### src/rtl/ysyx_22040237_lsu_pkg.sv
// Shared definitions for the load/store unit: FSM states, funct3 codes and
// access-size constants.
package ysyx_22040237_lsu_pkg;

  typedef enum logic [1:0] {
    LSU_IDLE = 2'd0,
    LSU_REQ  = 2'd1,
    LSU_WAIT = 2'd2,
    LSU_DONE = 2'd3
  } lsu_state_e;

  // RISC-V load/store size and sign codes
  localparam logic [2:0] LB  = 3'b000;
  localparam logic [2:0] LH  = 3'b001;
  localparam logic [2:0] LW  = 3'b010;
  localparam logic [2:0] LD  = 3'b011;
  localparam logic [2:0] LBU = 3'b100;
  localparam logic [2:0] LHU = 3'b101;
  localparam logic [2:0] LWU = 3'b110;

  // log2 of the access size in bytes (funct3[1:0])
  localparam logic [1:0] SZ_B = 2'd0;
  localparam logic [1:0] SZ_H = 2'd1;
  localparam logic [1:0] SZ_W = 2'd2;
  localparam logic [1:0] SZ_D = 2'd3;

  localparam int unsigned LANES = 8;

  // Byte-enable pattern of an access starting at lane 0
  function automatic logic [LANES-1:0] size_mask(input logic [1:0] sz);
    case (sz)
      SZ_B:    size_mask = 8'h01;
      SZ_H:    size_mask = 8'h03;
      SZ_W:    size_mask = 8'h0F;
      default: size_mask = 8'hFF;
    endcase
  endfunction

endpackage

### src/rtl/ysyx_22040237_lsu_fmt.sv
// Combinational lane formatter for the LSU.
// Ports: off (byte offset in doubleword), funct3 (size/sign code),
//        store_data, rdata (inputs); wmask_c, wdata_c (store lanes),
//        load_data_c (aligned and extended load result), misaligned_c.
module ysyx_22040237_lsu_fmt
  import ysyx_22040237_lsu_pkg::*;
#(
  parameter int unsigned DATA_W = 64
) (
  input  logic [2:0]        off,
  input  logic [2:0]        funct3,
  input  logic [DATA_W-1:0] store_data,
  input  logic [DATA_W-1:0] rdata,
  output logic [LANES-1:0]  wmask_c,
  output logic [DATA_W-1:0] wdata_c,
  output logic [DATA_W-1:0] load_data_c,
  output logic              misaligned_c
);

  logic [5:0]        bit_off;
  logic [DATA_W-1:0] shifted;

  assign bit_off = {off, 3'b000};

  // Lane placement for stores, lane extraction and extension for loads
  always_comb begin
    wmask_c      = LANES'(size_mask(funct3[1:0]) << off);
    wdata_c      = store_data << bit_off;
    shifted      = rdata >> bit_off;
    load_data_c  = shifted;
    misaligned_c = 1'b0;
    case (funct3[1:0])
      SZ_B: begin
        load_data_c = {{(DATA_W-8){~funct3[2] & shifted[7]}}, shifted[7:0]};
      end
      SZ_H: begin
        load_data_c  = {{(DATA_W-16){~funct3[2] & shifted[15]}}, shifted[15:0]};
        misaligned_c = off[0];
      end
      SZ_W: begin
        load_data_c  = {{(DATA_W-32){~funct3[2] & shifted[31]}}, shifted[31:0]};
        misaligned_c = (off[1:0] != 2'b00);
      end
      default: begin
        load_data_c  = shifted;
        misaligned_c = (off != 3'b000);
      end
    endcase
  end

endmodule

### src/rtl/ysyx_22040237_lsu.sv
// Load/store unit between execute and writeback. Accepts one instruction at a
// time, runs a valid/ready request plus valid response data-memory transaction
// for loads and stores, and returns the formatted load result (0 for stores,
// exu_result for non-memory instructions).
// Ports: clk, rst (sync, active-high); in_valid/in_ready, mem_ren, mem_wen,
//        funct3, exu_result, store_data from execute; out_valid/out_ready,
//        out_rd_data, misaligned to writeback; dmem_req_* / dmem_rsp_* to
//        data memory.
module ysyx_22040237_lsu
  import ysyx_22040237_lsu_pkg::*;
#(
  parameter int unsigned ADDR_W = 64,
  parameter int unsigned DATA_W = 64
) (
  input  logic              clk,
  input  logic              rst,
  input  logic              in_valid,
  output logic              in_ready,
  input  logic              mem_ren,
  input  logic              mem_wen,
  input  logic [2:0]        funct3,
  input  logic [ADDR_W-1:0] exu_result,
  input  logic [DATA_W-1:0] store_data,
  output logic              out_valid,
  input  logic              out_ready,
  output logic [DATA_W-1:0] out_rd_data,
  output logic              misaligned,
  output logic              dmem_req_valid,
  input  logic              dmem_req_ready,
  output logic              dmem_req_we,
  output logic [ADDR_W-1:0] dmem_req_addr,
  output logic [DATA_W-1:0] dmem_req_wdata,
  output logic [LANES-1:0]  dmem_req_wmask,
  input  logic              dmem_rsp_valid,
  input  logic [DATA_W-1:0] dmem_rsp_rdata
);

  lsu_state_e state;
  logic [2:0] off_q;
  logic [2:0] funct3_q;
  logic       is_load_q;

  logic [2:0]        off_sel;
  logic [2:0]        funct3_sel;
  logic [LANES-1:0]  wmask_c;
  logic [DATA_W-1:0] wdata_c;
  logic [DATA_W-1:0] load_data_c;
  logic              misaligned_c;

  // Formatter sees the live instruction while idle and the latched one after
  assign off_sel    = (state == LSU_IDLE) ? exu_result[2:0] : off_q;
  assign funct3_sel = (state == LSU_IDLE) ? funct3 : funct3_q;

  ysyx_22040237_lsu_fmt #(
    .DATA_W(DATA_W)
  ) u_fmt (
    .off          (off_sel),
    .funct3       (funct3_sel),
    .store_data   (store_data),
    .rdata        (dmem_rsp_rdata),
    .wmask_c      (wmask_c),
    .wdata_c      (wdata_c),
    .load_data_c  (load_data_c),
    .misaligned_c (misaligned_c)
  );

  // Transaction FSM with registered outputs
  always_ff @(posedge clk) begin
    if (rst) begin
      state          <= LSU_IDLE;
      off_q          <= 3'b000;
      funct3_q       <= 3'b000;
      is_load_q      <= 1'b0;
      in_ready       <= 1'b1;
      out_valid      <= 1'b0;
      out_rd_data    <= '0;
      misaligned     <= 1'b0;
      dmem_req_valid <= 1'b0;
      dmem_req_we    <= 1'b0;
      dmem_req_addr  <= '0;
      dmem_req_wdata <= '0;
      dmem_req_wmask <= '0;
    end else begin
      case (state)
        LSU_IDLE: begin
          if (in_valid) begin
            in_ready  <= 1'b0;
            off_q     <= exu_result[2:0];
            funct3_q  <= funct3;
            is_load_q <= mem_ren;
            if ((mem_ren || mem_wen) && misaligned_c) begin
              // Faulting access never reaches memory
              misaligned  <= 1'b1;
              out_valid   <= 1'b1;
              out_rd_data <= '0;
              state       <= LSU_DONE;
            end else if (mem_ren || mem_wen) begin
              dmem_req_valid <= 1'b1;
              dmem_req_we    <= mem_wen;
              dmem_req_addr  <= {exu_result[ADDR_W-1:3], 3'b000};
              dmem_req_wdata <= wdata_c;
              dmem_req_wmask <= wmask_c;
              state          <= LSU_REQ;
            end else begin
              out_valid   <= 1'b1;
              out_rd_data <= DATA_W'(exu_result);
              state       <= LSU_DONE;
            end
          end
        end
        LSU_REQ: begin
          if (dmem_req_ready) begin
            dmem_req_valid <= 1'b0;
            state          <= LSU_WAIT;
          end
        end
        LSU_WAIT: begin
          if (dmem_rsp_valid) begin
            out_rd_data <= is_load_q ? load_data_c : '0;
            out_valid   <= 1'b1;
            state       <= LSU_DONE;
          end
        end
        default: begin
          if (out_ready) begin
            out_valid  <= 1'b0;
            misaligned <= 1'b0;
            in_ready   <= 1'b1;
            state      <= LSU_IDLE;
          end
        end
      endcase
    end
  end

endmodule

### config.mk
export PLATFORM = asap7
export DESIGN_NAME = ysyx_22040237_lsu
export DESIGN_NICKNAME = d
export VERILOG_FILES = /design/src/rtl/ysyx_22040237_lsu_pkg.sv /design/src/rtl/ysyx_22040237_lsu_fmt.sv /design/src/rtl/ysyx_22040237_lsu.sv
export SDC_FILE = /design/constraint.sdc
export NUM_CORES = 1
export LEC_CHECK = 0
export ABC_AREA = 1
export CAP_MARGIN = 20
export CORE_UTILIZATION = 50
export CORNER = BC
export DETAILED_ROUTE_END_ITERATION = 12
export DONT_BUFFER_PORTS = 1
export GPL_ROUTABILITY_DRIVEN = 0
export GPL_TIMING_DRIVEN = 0
export PLACE_DENSITY = 0.68
export SETUP_SLACK_MARGIN = 40.0
export SYNTH_ARGS = -nofsm -noshare
export SYNTH_HDL_FRONTEND = slang
export SYNTH_SLANG_ARGS = --single-unit
### constraint.sdc
# times in ps, capacitances in fF
create_clock -name clk -period 345 [get_ports clk]
set_input_delay 34.5 -clock clk [delete_from_list [all_inputs] [get_ports clk]]
set_output_delay 34.5 -clock clk [all_outputs]
set_load 3 [all_outputs]
After elaboration in Yosys (flattened, before gate mapping)
Cells that the tools add are included.
{"block": "word_totals", "latch_bits": 0, "n_memories": 0, "out_inout_bits": 205, "input_bits": 203, "rom_bits": 0, "ff_bits": 211, "mem_bits_rw": 0}
{"block": "classes", "reduce_logical": 20, "n_shift": 3, "div_mod_pow": 0, "n_lt_le_gt_ge": 0, "muxes": 35, "n_mul": 0, "bitwise_logic": 7, "eq_ne": 11, "add_sub_neg": 0}
{"operator": "$mux W64", "count": 5}
{"operator": "$pmux W64 S3", "count": 1}
{"operator": "$pmux W64 S2", "count": 1}
{"operator": "$shl A64 B6 Y64", "count": 1}
{"operator": "$shr A64 B6 Y64", "count": 1}
{"operator": "$pmux W8 S3", "count": 1}
{"operator": "$reduce_and A4 Y1", "count": 4}
{"operator": "$mux W1", "count": 13}
{"operator": "$mux W2", "count": 6}
{"operator": "$reduce_and A5 Y1", "count": 2}
{"operator": "$ne A2 B2 Y1 const B", "count": 4}
{"operator": "$reduce_bool A2 Y1", "count": 4}
{"operator": "$shl A8 B3 Y8", "count": 1}
{"operator": "$mux W3", "count": 2}
{"operator": "$pmux W1 S2", "count": 3}
{"operator": "$pmux W1 S3", "count": 2}
{"operator": "$pmux W2 S3", "count": 1}
{"operator": "$reduce_bool A3 Y1", "count": 2}
{"operator": "$eq A2 B1 Y1 const B", "count": 2}
{"operator": "$eq A2 B2 Y1 const B", "count": 2}
{"operator": "$logic_not A2 Y1", "count": 2}
{"operator": "$ne A2 B1 Y1 const B", "count": 2}
{"operator": "$not A1 Y1", "count": 4}
{"operator": "$reduce_bool A4 Y1", "count": 1}
{"operator": "other kinds (7)", "count": 9}

Logic depth before layout (Yosys ltp)
Gate-level depths: netlist of run 1.
{"block": "logic_depth", "ltp_word": 8, "ltp_mapped": 15}

Cells and area by module
Synthesis of run 1 repeated with hierarchy kept, for this count alone.
{"block": "unflattened", "cells_unflattened": 2120, "hier_area_um2": 244.390}
{"mod": "ysyx_22040237_lsu", "n_inst": 1, "cells_each": 1388, "area_per_inst_um2": 171.359}
{"mod": "ysyx_22040237_lsu_fmt", "n_inst": 1, "cells_each": 732, "area_per_inst_um2": 73.031}

Least setup slack after synthesis of run 1
No wires, ideal clock.
{"block": "synth_path", "path_type": "register -> register", "startpoint": "reg state[0]", "endpoint": "reg out_rd_data[19]", "stages_incl_launch_ff": 16, "synth_period_minus_slack_ps": 322.8, "n_path_buf": 4, "arrival_time_ps": 308.0, "setup_slack_ps": 22.2, "cell_sequence": "DFFHQNx1 > BUFx6f > NAND2x2 > INVx2 > BUFx6f > OAI21x1 > INVx3 > AND2x4 > NAND2x2 > NAND2x1 > NOR2x1 > BUFx3 > BUFx3 > NOR2x1 > NOR2x1 > AOI21x1"}
{"block": "synth_via", "elab_chain_cells": 8, "word_cells_on_any_way": 26, "classes_between": "eq/ne (6); shift (1); mux (9); bitwise (3); reduce/logical (7)"}
{"element": "start: declaration", "line_no": "ysyx_22040237_lsu.sv:38", "text": "lsu_state_e state;"}
{"element": "start signal: assignment", "line_no": "ysyx_22040237_lsu.sv:70", "text": "state <= LSU_IDLE;"}
{"element": "start signal: assignment", "line_no": "ysyx_22040237_lsu.sv:96", "text": "state <= LSU_DONE;"}
{"element": "start signal: assignment", "line_no": "ysyx_22040237_lsu.sv:103", "text": "state <= LSU_REQ;"}
{"element": "$logic_not A2 Y1", "line_no": "ysyx_22040237_lsu.sv:51, ysyx_22040237_lsu.sv:52, ysyx_22040237_lsu.sv:84"}
{"element": "$mux W3 (on tied branches)", "line_no": "ysyx_22040237_lsu.sv:51, ysyx_22040237_lsu.sv:52"}
{"element": "$shr A64 B6 Y64, or another cell as far along", "line_no": "ysyx_22040237_lsu_fmt.sv:29", "text": "shifted = rdata >> bit_off;"}
{"element": "$and A1 B1 Y1, or another cell as far along", "line_no": "ysyx_22040237_lsu_fmt.sv:37", "text": "load_data_c = {{(DATA_W-16){~funct3[2] & shifted[15]}}, shifted[15:0]};"}
{"element": "$pmux W64 S3 or $logic_and A1 B1 Y1 (tied branches)", "line_no": "ysyx_22040237_lsu_fmt.sv:32, ysyx_22040237_lsu.sv:91"}
{"element": "$mux W64 (on tied branches)", "line_no": "ysyx_22040237_lsu.sv:119, ysyx_22040237_lsu.sv:91"}
{"element": "$mux W64 (on tied branches)", "line_no": "ysyx_22040237_lsu.sv:118, ysyx_22040237_lsu.sv:86"}
{"element": "$pmux W64 S2", "line_no": "ysyx_22040237_lsu.sv:84", "text": "case (state)"}
{"element": "end signal: assignment", "line_no": "ysyx_22040237_lsu.sv:106", "text": "out_rd_data <= DATA_W'(exu_result);"}
{"element": "end signal: assignment", "line_no": "ysyx_22040237_lsu.sv:119", "text": "out_rd_data <= is_load_q ? load_data_c : '0;"}
{"element": "end: declaration", "line_no": "ysyx_22040237_lsu.sv:26", "text": "output logic [DATA_W-1:0] out_rd_data,"}
Parallel ways exist; a longest one is shown, timed or not. The select of a mux whose other input is x is not followed.
A chain may end at the register's enable or synchronous reset.

Final worst setup path of run 1
{"block": "layout_path", "startpoint": "reg state[1]", "endpoint": "reg dmem_req_addr[18]"}
{"block": "layout_via", "elab_chain_cells": 7, "word_cells_on_any_way": 12, "classes_between": "eq/ne (2); mux (3); bitwise (1); reduce/logical (6)"}
{"element": "$logic_not A2 Y1 (*)", "line_no": "ysyx_22040237_lsu.sv:51, ysyx_22040237_lsu.sv:52, ysyx_22040237_lsu.sv:84"}
{"element": "$mux W3 (on tied branches)", "line_no": "ysyx_22040237_lsu.sv:52, ysyx_22040237_lsu.sv:51"}
{"element": "$eq A2 B2 Y1, or another cell as far along", "line_no": "ysyx_22040237_lsu_fmt.sv:32", "text": "case (funct3[1:0])"}
{"element": "$pmux W1 S3", "line_no": "ysyx_22040237_lsu_fmt.sv:32"}
{"element": "$logic_and A1 B1 Y1", "line_no": "ysyx_22040237_lsu.sv:91", "text": "if ((mem_ren || mem_wen) && misaligned_c) begin"}
{"element": "$not A1 Y1 (no source line)"}
{"element": "$reduce_and A4 Y1 (no source line) (*)"}
{"element": "end signal: assignment", "line_no": "ysyx_22040237_lsu.sv:100", "text": "dmem_req_addr <= {exu_result[ADDR_W-1:3], 3'b000};"}
{"element": "end: declaration", "line_no": "ysyx_22040237_lsu.sv:31", "text": "output logic [ADDR_W-1:0] dmem_req_addr,"}
Every way passes the cells marked *; elsewhere a longest branch is shown, timed or not.

==> flow_summary.toml, run 1 <==
[cells_and_area]
diodes = 0
fin_nets = 2718
syn2layout_area_growth_pct = 25.2
final_util_pct = 63.6
drive_gt1_share_pct = 36.3

[power]
p_leak_nw = 165
seq_power_share_pct = 21.2
ir_worst_vdd_v = 0.0102
combPwrFrac_pct = 67.0
power.density_nw_per_um2 = 29200
switching_power_mw = 3.93
finalPower_mw = 8.10
p_int_mw = 4.17
p_sw_share_pct = 48.5
power_frac_clock_pct = 11.8

[yosys]
synthAdderAreaFrac_pct = 0
syn_inst = 1991
ys_warn_count = 1
synth-xor-area-share_pct = 0
yosysUniqueCellTypes = 30
synth_comb_area_leader = "compound AO/OA/AOI/OAI gates"
synth_compound_area_share_pct = 40.2
ys.flop_type = "DFFHQNx1"
synthSimpleGateAreaFrac_pct = 20.8
netlist_area_um2 = 222
postSynth.asyncResetShare_pct = 0
synth_seq_cells = 211
synth-seq-area-share_pct = 27.7
syn_area_per_cell_um2 = 0.111

[worst_setup_path]
cp-start-kind = "flop"
crit_start = "state[1]$_SDFFE_PP0P_"
arrival_ps = 380
end_kind = "flop"
timing.rr.start = "state[1]$_SDFFE_PP0P_"
path_class = "flop to flop"
path_max_fanout = 6
required_ps = 411

[placed_design]
io_buffers = 0
post-dp-hpwl_mm = 6.00

[cts]
cts_sinks = 211
clock_path_buffers = 3
h-tree-depth = 1
cts-buffers-inserted = 27
cts.clk_slew.worst_paths_ps = 13
clock_latency_ps = 78
cts_tree = "built"
root_buffer = "BUFx4"

[sta]
slew_viol_final = 0
whs_ps = 2.73
clock_skew_ps = 6.12
period_needed_ps = 314
setup_viol = 0
rsz0062_at_grt = "true"
hold_violations = 0
fin_crit_sh_pct = 90.9
tightest_slew_ps = 97.6
slew_headroom_pct = 69.5
fmax_mhz = 3190

[outcome]
status = "finished clean"

[flow_run]
drv_cap = 0

[route]
antenna_left = 0
wl_per_cell_um = 2.94
viasPerCell = 7.65
routed_wl_mm = 7.91
firstDrtPassIters = 4
num_vias = 20600
drc = 0
dr.first_iter.drc_count = 377

[floorplanning]
dieArea_um2 = 532
ios = 408
rows = 77
core_um2 = 437
start_util_pct = 50.8
dieHeight_um = 23.1
die_w_um = 23.1

[grt]
grt_max_degree = 14
overflow = 0
track_usage_pct = 17.0
grt_pass1_wl_mm = 11.1
grt_pass1_vias = 18500

[hold_path]
hold_path_startpoint = "dmem_req_ready"
hp-class = "primary input to flop"
critical path: stages, from the launching register on:
cell,delay [ps]
DFFHQNx1,39
BUFx6f,17
NAND2x2,11
INVx2,10
BUFx6f,17
AOI21x1,18
AND2x4,23
AND2x4,16
NAND2x2,10
AOI21x1,17
BUFx6f,18
NAND2x2,15
BUFx6f,23
BUFx12f,14
BUFx6f,22
AOI21x1,10
power by group through the flow:
| stage | logic (mW) | clock network (mW) | registers [mW] |
|---|---|---|---|
| after global routing | 5.59 | 0.991 | 1.73 |
| after detailed placement | 4.84 | 0 | 1.75 |
| final | 5.43 | 0.956 | 1.71 |
| after CTS | 5.16 | 0.956 | 1.71 |
| after floorplan | 4.25 | 0 | 1.72 |
| after global placement | 4.82 | 0 | 1.74 |
placed cells by master, fill, tap and decap left out, types with 7 or more instances in the layout:
cell type,synthesis,final
AND2x2,48,46
AO21x1,197,197
NAND3x1,9,9
OA22x2,8,8
NOR2x1,252,221
OA211x2,7,7
BUFx8,0,24
AOI21x1,261,261
INVx1,284,280
OAI21x1,231,231
BUFx3,24,61
BUFx4f,4,13
BUFx6f,3,27
OR2x2,18,18
DFFHQNx1,211,211
BUFx12,0,7
NAND2x1,163,160
NOR2x2,0,31
BUFx2,123,542
OA21x2,93,93
BUFx12f,0,15
AND3x1,18,18
AOI22x1,17,17
routing by layer:
| metal | part of all wire [%] | wire, µm | up-vias | global-route usage (%) |
|---|---|---|---|---|
| M4 | 18 | 1430 | 362 | 9.64 |
| M2 | 34 | 2660 | 10800 | 37.9 |
| M3 | 43 | 3430 | 1928 | 31.3 |
| M5 | 4.9 | 391 | 0 | 4.86 |
| M6 | 0 | 0 | 0 | 0 |
| M1 | - | - | 7476 | - |
| M7 | 0 | 0 | - | 0 |
through the flow:
stage	setup slack (ps)	instances	TNS, ps	cell area [µm²]
floorplan	30.6	1993	0	226
global placement	-27.0	2147	-3028	230
detailed placement	-30.5	2147	-3709	230
CTS	37.6	2638	0	272
global route	25.4	2690	0	278
finish	31.3	2690	0	278
sequential cells by signal, summed over array words and instances, names as in the netlist, 2 cells and up:
signal,count
dmem_req_wmask,8
state,2
out_rd_data,64
off_q,3
funct3_q,3
dmem_req_addr,61
dmem_req_wdata,64
logic make-up (layout without fill, tap and decap cells):
logic type | count (synthesis) | in the layout
compound gates | 818 | 818
simple gates | 516 | 516
other cells | 1 | 3
buf+inv | 445 | 988
flops | 211 | 211
what timing repair did:
| item | 4_1_cts | 5_1_grt |
|---|---|---|
| hold endpoints to repair | 205 | 9 |
| hold buffers | 428 | 9 |
| endpoints found under the setup margin | 200 | 197 |
| pin swaps | 6 | 12 |
| setup buffers | 12 | 39 |
| cloned | 1 | 4 |
| gates resized for setup | 33 | 29 |
cells in the mapped netlist (all sizes together), types with 8 or more instances:
master	count	area, µm²
AND2	49	4.34
AO21	197	17.2
OAI21	231	26.9
OR2	18	1.57
DFFHQN	211	61.5
OA21	93	9.49
NAND3	9	1.44
AND3	18	1.57
AOI21	261	30.4
NAND2	166	14.7
OA22	8	1.17
BUF	158	12.4
INV	287	12.6
NOR2	252	22.0
AOI22	17	2.48
final timing paths:
path / slack (ps) / cells past startpoint / to
min: 3 / 6 / state[0]$_SDFFE_PP0P_
min reg2reg: 36 / 1 / dmem_req_addr[8]$_SDFFE_PP0P_
max: 31 / 15 / dmem_req_addr[18]$_SDFFE_PP0P_
max reg2reg: 31 / 15 / dmem_req_addr[18]$_SDFFE_PP0P_
layout make-up:
cell class | count | area (µm²)
plain buffers | 158 | 16.4
clock buffers | 47 | 7.76
clock inverters | 3 | 0.219
fillers | 2317 | 159
inverters | 287 | 12.7
multi-input cells | 1334 | 137
flip-flops and latches | 211 | 61.5
well taps | 154 | 4.49
tie cells | 3 | 0.131
repair buffers | 493 | 37.2
Power figures use the tool's default switching activity.
==> inputs of run 2 (changes only) <==
- BUFFER_PORTS_ARGS: not set -> -buffer_cell BUFx4_ASAP7_75t_R
- CAP_MARGIN: 20 -> 10
- DONT_BUFFER_PORTS: 1 -> not set
- PLACE_DENSITY: 0.68 -> 0.76
==> flow_summary.toml, run 2 (synthesized netlist as in run 1, its figures left out) <==
[route]
drc = 0
wl_m4_mm = 1.21
viasPerCell = 7.31
wl_per_cell_um = 2.66
dr.first_iter.drc_count = 307
wl_m2_mm = 2.62
num_vias = 20800
firstDrtPassIters = 4
routed_wl_mm = 7.57
wl_m3_mm = 3.37
antenna_left = 0

[worst_setup_path]
required_ps = 409
cp-start-kind = "flop"
end_kind = "flop"
arrival_ps = 365
path_class = "flop to flop"
path_max_fanout = 10

[placed_design]
post-dp-hpwl_mm = 6.08
dp.cells = 2550
place_area_um2 = 271
io_buffers = 403

[cts]
clock_latency_ps = 76
h-tree-depth = 1
cts.clk_slew.worst_paths_ps = 13
cts-buffers-inserted = 26
cts_tree = "built"
clock_path_buffers = 3
cts_sinks = 211
root_buffer = "BUFx4"

[power]
power.density_nw_per_um2 = 28200
p_leak_nw = 186
ir_worst_vdd_v = 0.00931
finalPower_mw = 8.48

[grt]
grt_max_degree = 13
grt_pass1_vias = 18900
overflow = 0
track_usage_pct = 16.6
grt_pass1_wl_mm = 11.0

[sta]
slew_headroom_pct = 72.8
fmax_mhz = 3310
tns_ps = 0
fin_crit_sh_pct = 87.5
tightest_slew_ps = 87.0
period_needed_ps = 302
setup_viol = 0
clock_skew_ps = 5.03
slew_viol_final = 0
rsz0062_at_grt = "true"
hold_violations = 0

[cells_and_area]
syn2layout_area_growth_pct = 35.4
diodes = 0
layout_common_cells = "406 x BUFx4, 305 x BUFx2, 280 x INVx1"
final_area_um2 = 300
drive_gt1_share_pct = 40.1
layout_commonest_cell = "BUFx4"
final_cells = 2848
final_util_pct = 68.8
top_regs = "dmem_req_wdata x64, out_rd_data x64, dmem_req_addr x61"
fin_nets = 2877

[floorplanning]
dieHeight_um = 23.1
core_um2 = 437
rows = 77
die_w_um = 23.1
ios = 408
start_util_pct = 50.8
dieArea_um2 = 532

[hold_path]
hp-class = "primary input to flop"

[outcome]
status = "finished clean"

[flow_run]
drv_cap = 0
run 2: cell count changes in the layout (fill, tap and decap cells not counted), sizes merged:
cell | previous run | this run
INV | 290 | 287
BUF | 698 | 859
run 2: power by group:
part / leakage [nW] / switching [mW] / internal [mW] / total [mW]
combinational: 145 / 3.43 / 2.44 / 5.86
sequential: 34.3 / 0.162 / 1.55 / 1.71
clock: 6.44 / 0.355 / 0.548 / 0.903
run 2: final cells by class:
cell class	instances	area (µm²)
multi-input combinational	1334	137
fill	2334	136
sequential	211	61.5
timing repair buffer	653	60.5
buffer	158	16.2
inverter	287	12.7
clock buffer	48	7.51
tap	154	4.49
tie	3	0.131
run 2: what timing repair did:
action                     CTS  global route
setup endpoints to repair  200           190
setup buffers               11            33
gates resized for setup     24            48
hold buffers               194             9
cloned                       1             2
pin swaps                    7            20
hold endpoints to repair   149             9
run 2: metrics by stage:
stage	setup slack, ps	hold WS [ps]
after floorplan	30.6	35.1
after global placement	-25.8	36.0
after detailed placement	-27.6	36.2
after CTS	39.5	0.113
after global routing	38.4	0.347
final	43.3	3.38
run 2: path summary, 6_finish.rpt:
path | start | end | slack, ps | depth (start not counted)
max reg2reg | state[0]$_SDFFE_PP0P_ | dmem_req_addr[17]$_SDFFE_PP0P_ | 43 | 14
min | exu_result[28] | dmem_req_addr[28]$_SDFFE_PP0P_ | 3 | 5
min reg2reg | dmem_req_addr[61]$_SDFFE_PP0P_ | dmem_req_addr[61]$_SDFFE_PP0P_ | 36 | 1
max | state[0]$_SDFFE_PP0P_ | dmem_req_addr[17]$_SDFFE_PP0P_ | 43 | 14
run 2: metal layers:
metal / up-vias / global-route usage [%] / part of all wire, %
M6: 2 / 0 / 0.040
M7: - / 0 / 0.013
M2: 11000 / 38.1 / 35
M4: 329 / 7.37 / 16
M1: 7793 / - / -
M3: 1713 / 31.3 / 44
M5: 4 / 4.73 / 4.9
run 2: critical path: stages (launching register included):
cell	delay, ps
DFFHQNx1	37
BUFx6f	17
NAND2x2	15
INVx2	11
BUFx6f	17
AOI21x1	19
AND2x4	22
AND2x4	16
NAND2x2	10
AOI21x1	22
NAND2x2	15
BUFx6f	19
BUFx6f	18
BUFx12f	19
AOI21x1	13
==> inputs of run 3 (changes only) <==
- PLACE_DENSITY: 0.76 -> not set
- PLACE_DENSITY_LB_ADDON: not set -> 0.05
==> flow_summary.toml, run 3 (synthesized netlist as in run 1, its figures left out) <==
[outcome]
status = "finished clean"

[cells_and_area]
layout_commonest_cell = "BUFx4"
final_util_pct = 68.2
layout_common_cells = "406 x BUFx4, 311 x BUFx2, 282 x INVx1"
top_regs = "dmem_req_wdata x64, out_rd_data x64, dmem_req_addr x61"
drive_gt1_share_pct = 39.7
num-fill-cells = 2475
fin_nets = 2868
diodes = 0
final_area_um2 = 298
syn2layout_area_growth_pct = 34.2

[hold_path]
hold_path_startpoint = "exu_result[37]"
hp-class = "primary input to flop"
hold_depth = 5
hold_end = "dmem_req_addr[37]$_SDFFE_PP0P_"

[worst_setup_path]
cp-start-kind = "flop"
end_kind = "flop"
arrival_ps = 367
path_max_fanout = 10
regToRegEndpoint = "out_rd_data[27]$_SDFFE_PP0P_"
timing.rr.start = "state[0]$_SDFFE_PP0P_"
crit_start = "state[0]$_SDFFE_PP0P_"
path_class = "flop to flop"
rr_worst_depth = 15
required_ps = 409
reg2reg_slack_ps = 42

[grt]
track_usage_pct = 16.7
grt_max_degree = 13
grt_pass1_wl_mm = 11.0
overflow = 0
grt_pass1_vias = 18900

[route]
wl_m4_mm = 1.21
wl_m3_mm = 3.36
num_vias = 20700
viasPerCell = 7.28
antenna_left = 0
firstDrtPassIters = 7
wl_per_cell_um = 2.69
drc = 0
routed_wl_mm = 7.63
wl_m2_mm = 2.66
dr.first_iter.drc_count = 283

[cts]
root_buffer = "BUFx4"
clock_latency_ps = 76
clock_path_buffers = 3
cts_sinks = 211
cts_tree = "built"
cts-buffers-inserted = 26
h-tree-depth = 1
cts.clk_slew.worst_paths_ps = 13

[sta]
slew_headroom_pct = 72.7
setup_viol = 0
tns_ps = 0
tightest_slew_ps = 87.5
fmax_mhz = 3300
fin_crit_sh_pct = 87.7
slew_viol_final = 0
rsz0062_at_grt = "true"
hold_violations = 0
clock_skew_ps = 5.25
period_needed_ps = 303

[power]
combPwrFrac_pct = 69.2
switching_power_mw = 3.92
p_leak_nw = 182
seq_power_share_pct = 20.6
power.density_nw_per_um2 = 27900
power_frac_clock_pct = 10.2
ir_worst_vdd_v = 0.00869
p_sw_share_pct = 47.1
p_int_mw = 4.39

[floorplanning]
dieHeight_um = 23.1
ios = 408
dieArea_um2 = 532
start_util_pct = 50.8
core_um2 = 437
die_w_um = 23.1
rows = 77

[flow_run]
drv_cap = 0

[placed_design]
io_buffers = 403
post-dp-hpwl_mm = 6.15
place_area_um2 = 271
==> run 3: what timing repair did <==
action | in CTS | in global routing
hold buffers | 199 | 5
pin swaps | 6 | 10
resized for setup | 25 | 9
hold endpoints to repair | 150 | 5
setup buffers | 13 | 23
endpoints found under the setup margin | 200 | 188
gates cloned | 1 | 0
==> run 3: power groups by stage <==
stage / clock [mW] / combinational (mW) / sequential (mW)
floorplan: 0 / 4.25 / 1.72
global placement: 0 / 5.45 / 1.74
detailed placement: 0 / 5.48 / 1.74
CTS: 0.851 / 5.63 / 1.71
global route: 0.883 / 5.93 / 1.73
finish: 0.847 / 5.75 / 1.71
==> run 3: worst max-delay path: stages, from the launching register on <==
cell	delay, ps
DFFHQNx1	37
BUFx6f	17
NAND2x2	12
INVx2	8
BUFx6f	17
AOI21x1	21
AND2x4	21
AND2x4	17
NAND2x2	10
AOI21x1	22
AOI21x1	18
INVx1	15
BUFx6f	20
BUFx12f	18
NOR2x2	11
AOI21x1	9
==> run 3: stage by stage <==
step	setup WS, ps	hold WS (ps)	cells	total power [mW]
after floorplan	30.6	35.1	1993	5.98
after global placement	-28.0	35.9	2550	7.19
final	42.3	4.41	2838	8.31
after global routing	35.7	0.00903	2838	8.54
after CTS	38.4	0.00749	2810	8.19
after detailed placement	-29.8	36.1	2550	7.23
==> run 3: routing by layer <==
layer / GRT usage (%) / share of wire [%]
M6: 0 / 0.052
M2: 38.2 / 35
M7: 0 / 0.013
M4: 7.61 / 16
M3: 31.1 / 44
M5: 5.08 / 5.2
==> run 3: how the worst max path moves through the flow <==
stage	slack, ps	end
floorplan	31	dmem_req_wdata[12]$_SDFFE_PP0P_
global placement	-28	dmem_req_addr[16]$_SDFFE_PP0P_
detailed placement	-30	dmem_req_addr[22]$_SDFFE_PP0P_
CTS	38	out_rd_data[24]$_SDFFE_PP0P_
global route	36	dmem_req_addr[22]$_SDFFE_PP0P_
finish	42	out_rd_data[27]$_SDFFE_PP0P_
==> run 3: layout make-up <==
type,count,area (µm²),area share [%]
Clock inverter,1,0.321,0.108
Inverter,287,12.7,4.25
Tap cell,154,4.49,1.51
Clock buffer,46,6.84,2.30
Buffer,158,15.1,5.07
Multi-Input combinational cell,1334,137,46.1
Sequential cell,211,61.5,20.7
Tie cell,3,0.131,0.0441
Timing Repair Buffer,644,59.4,19.9
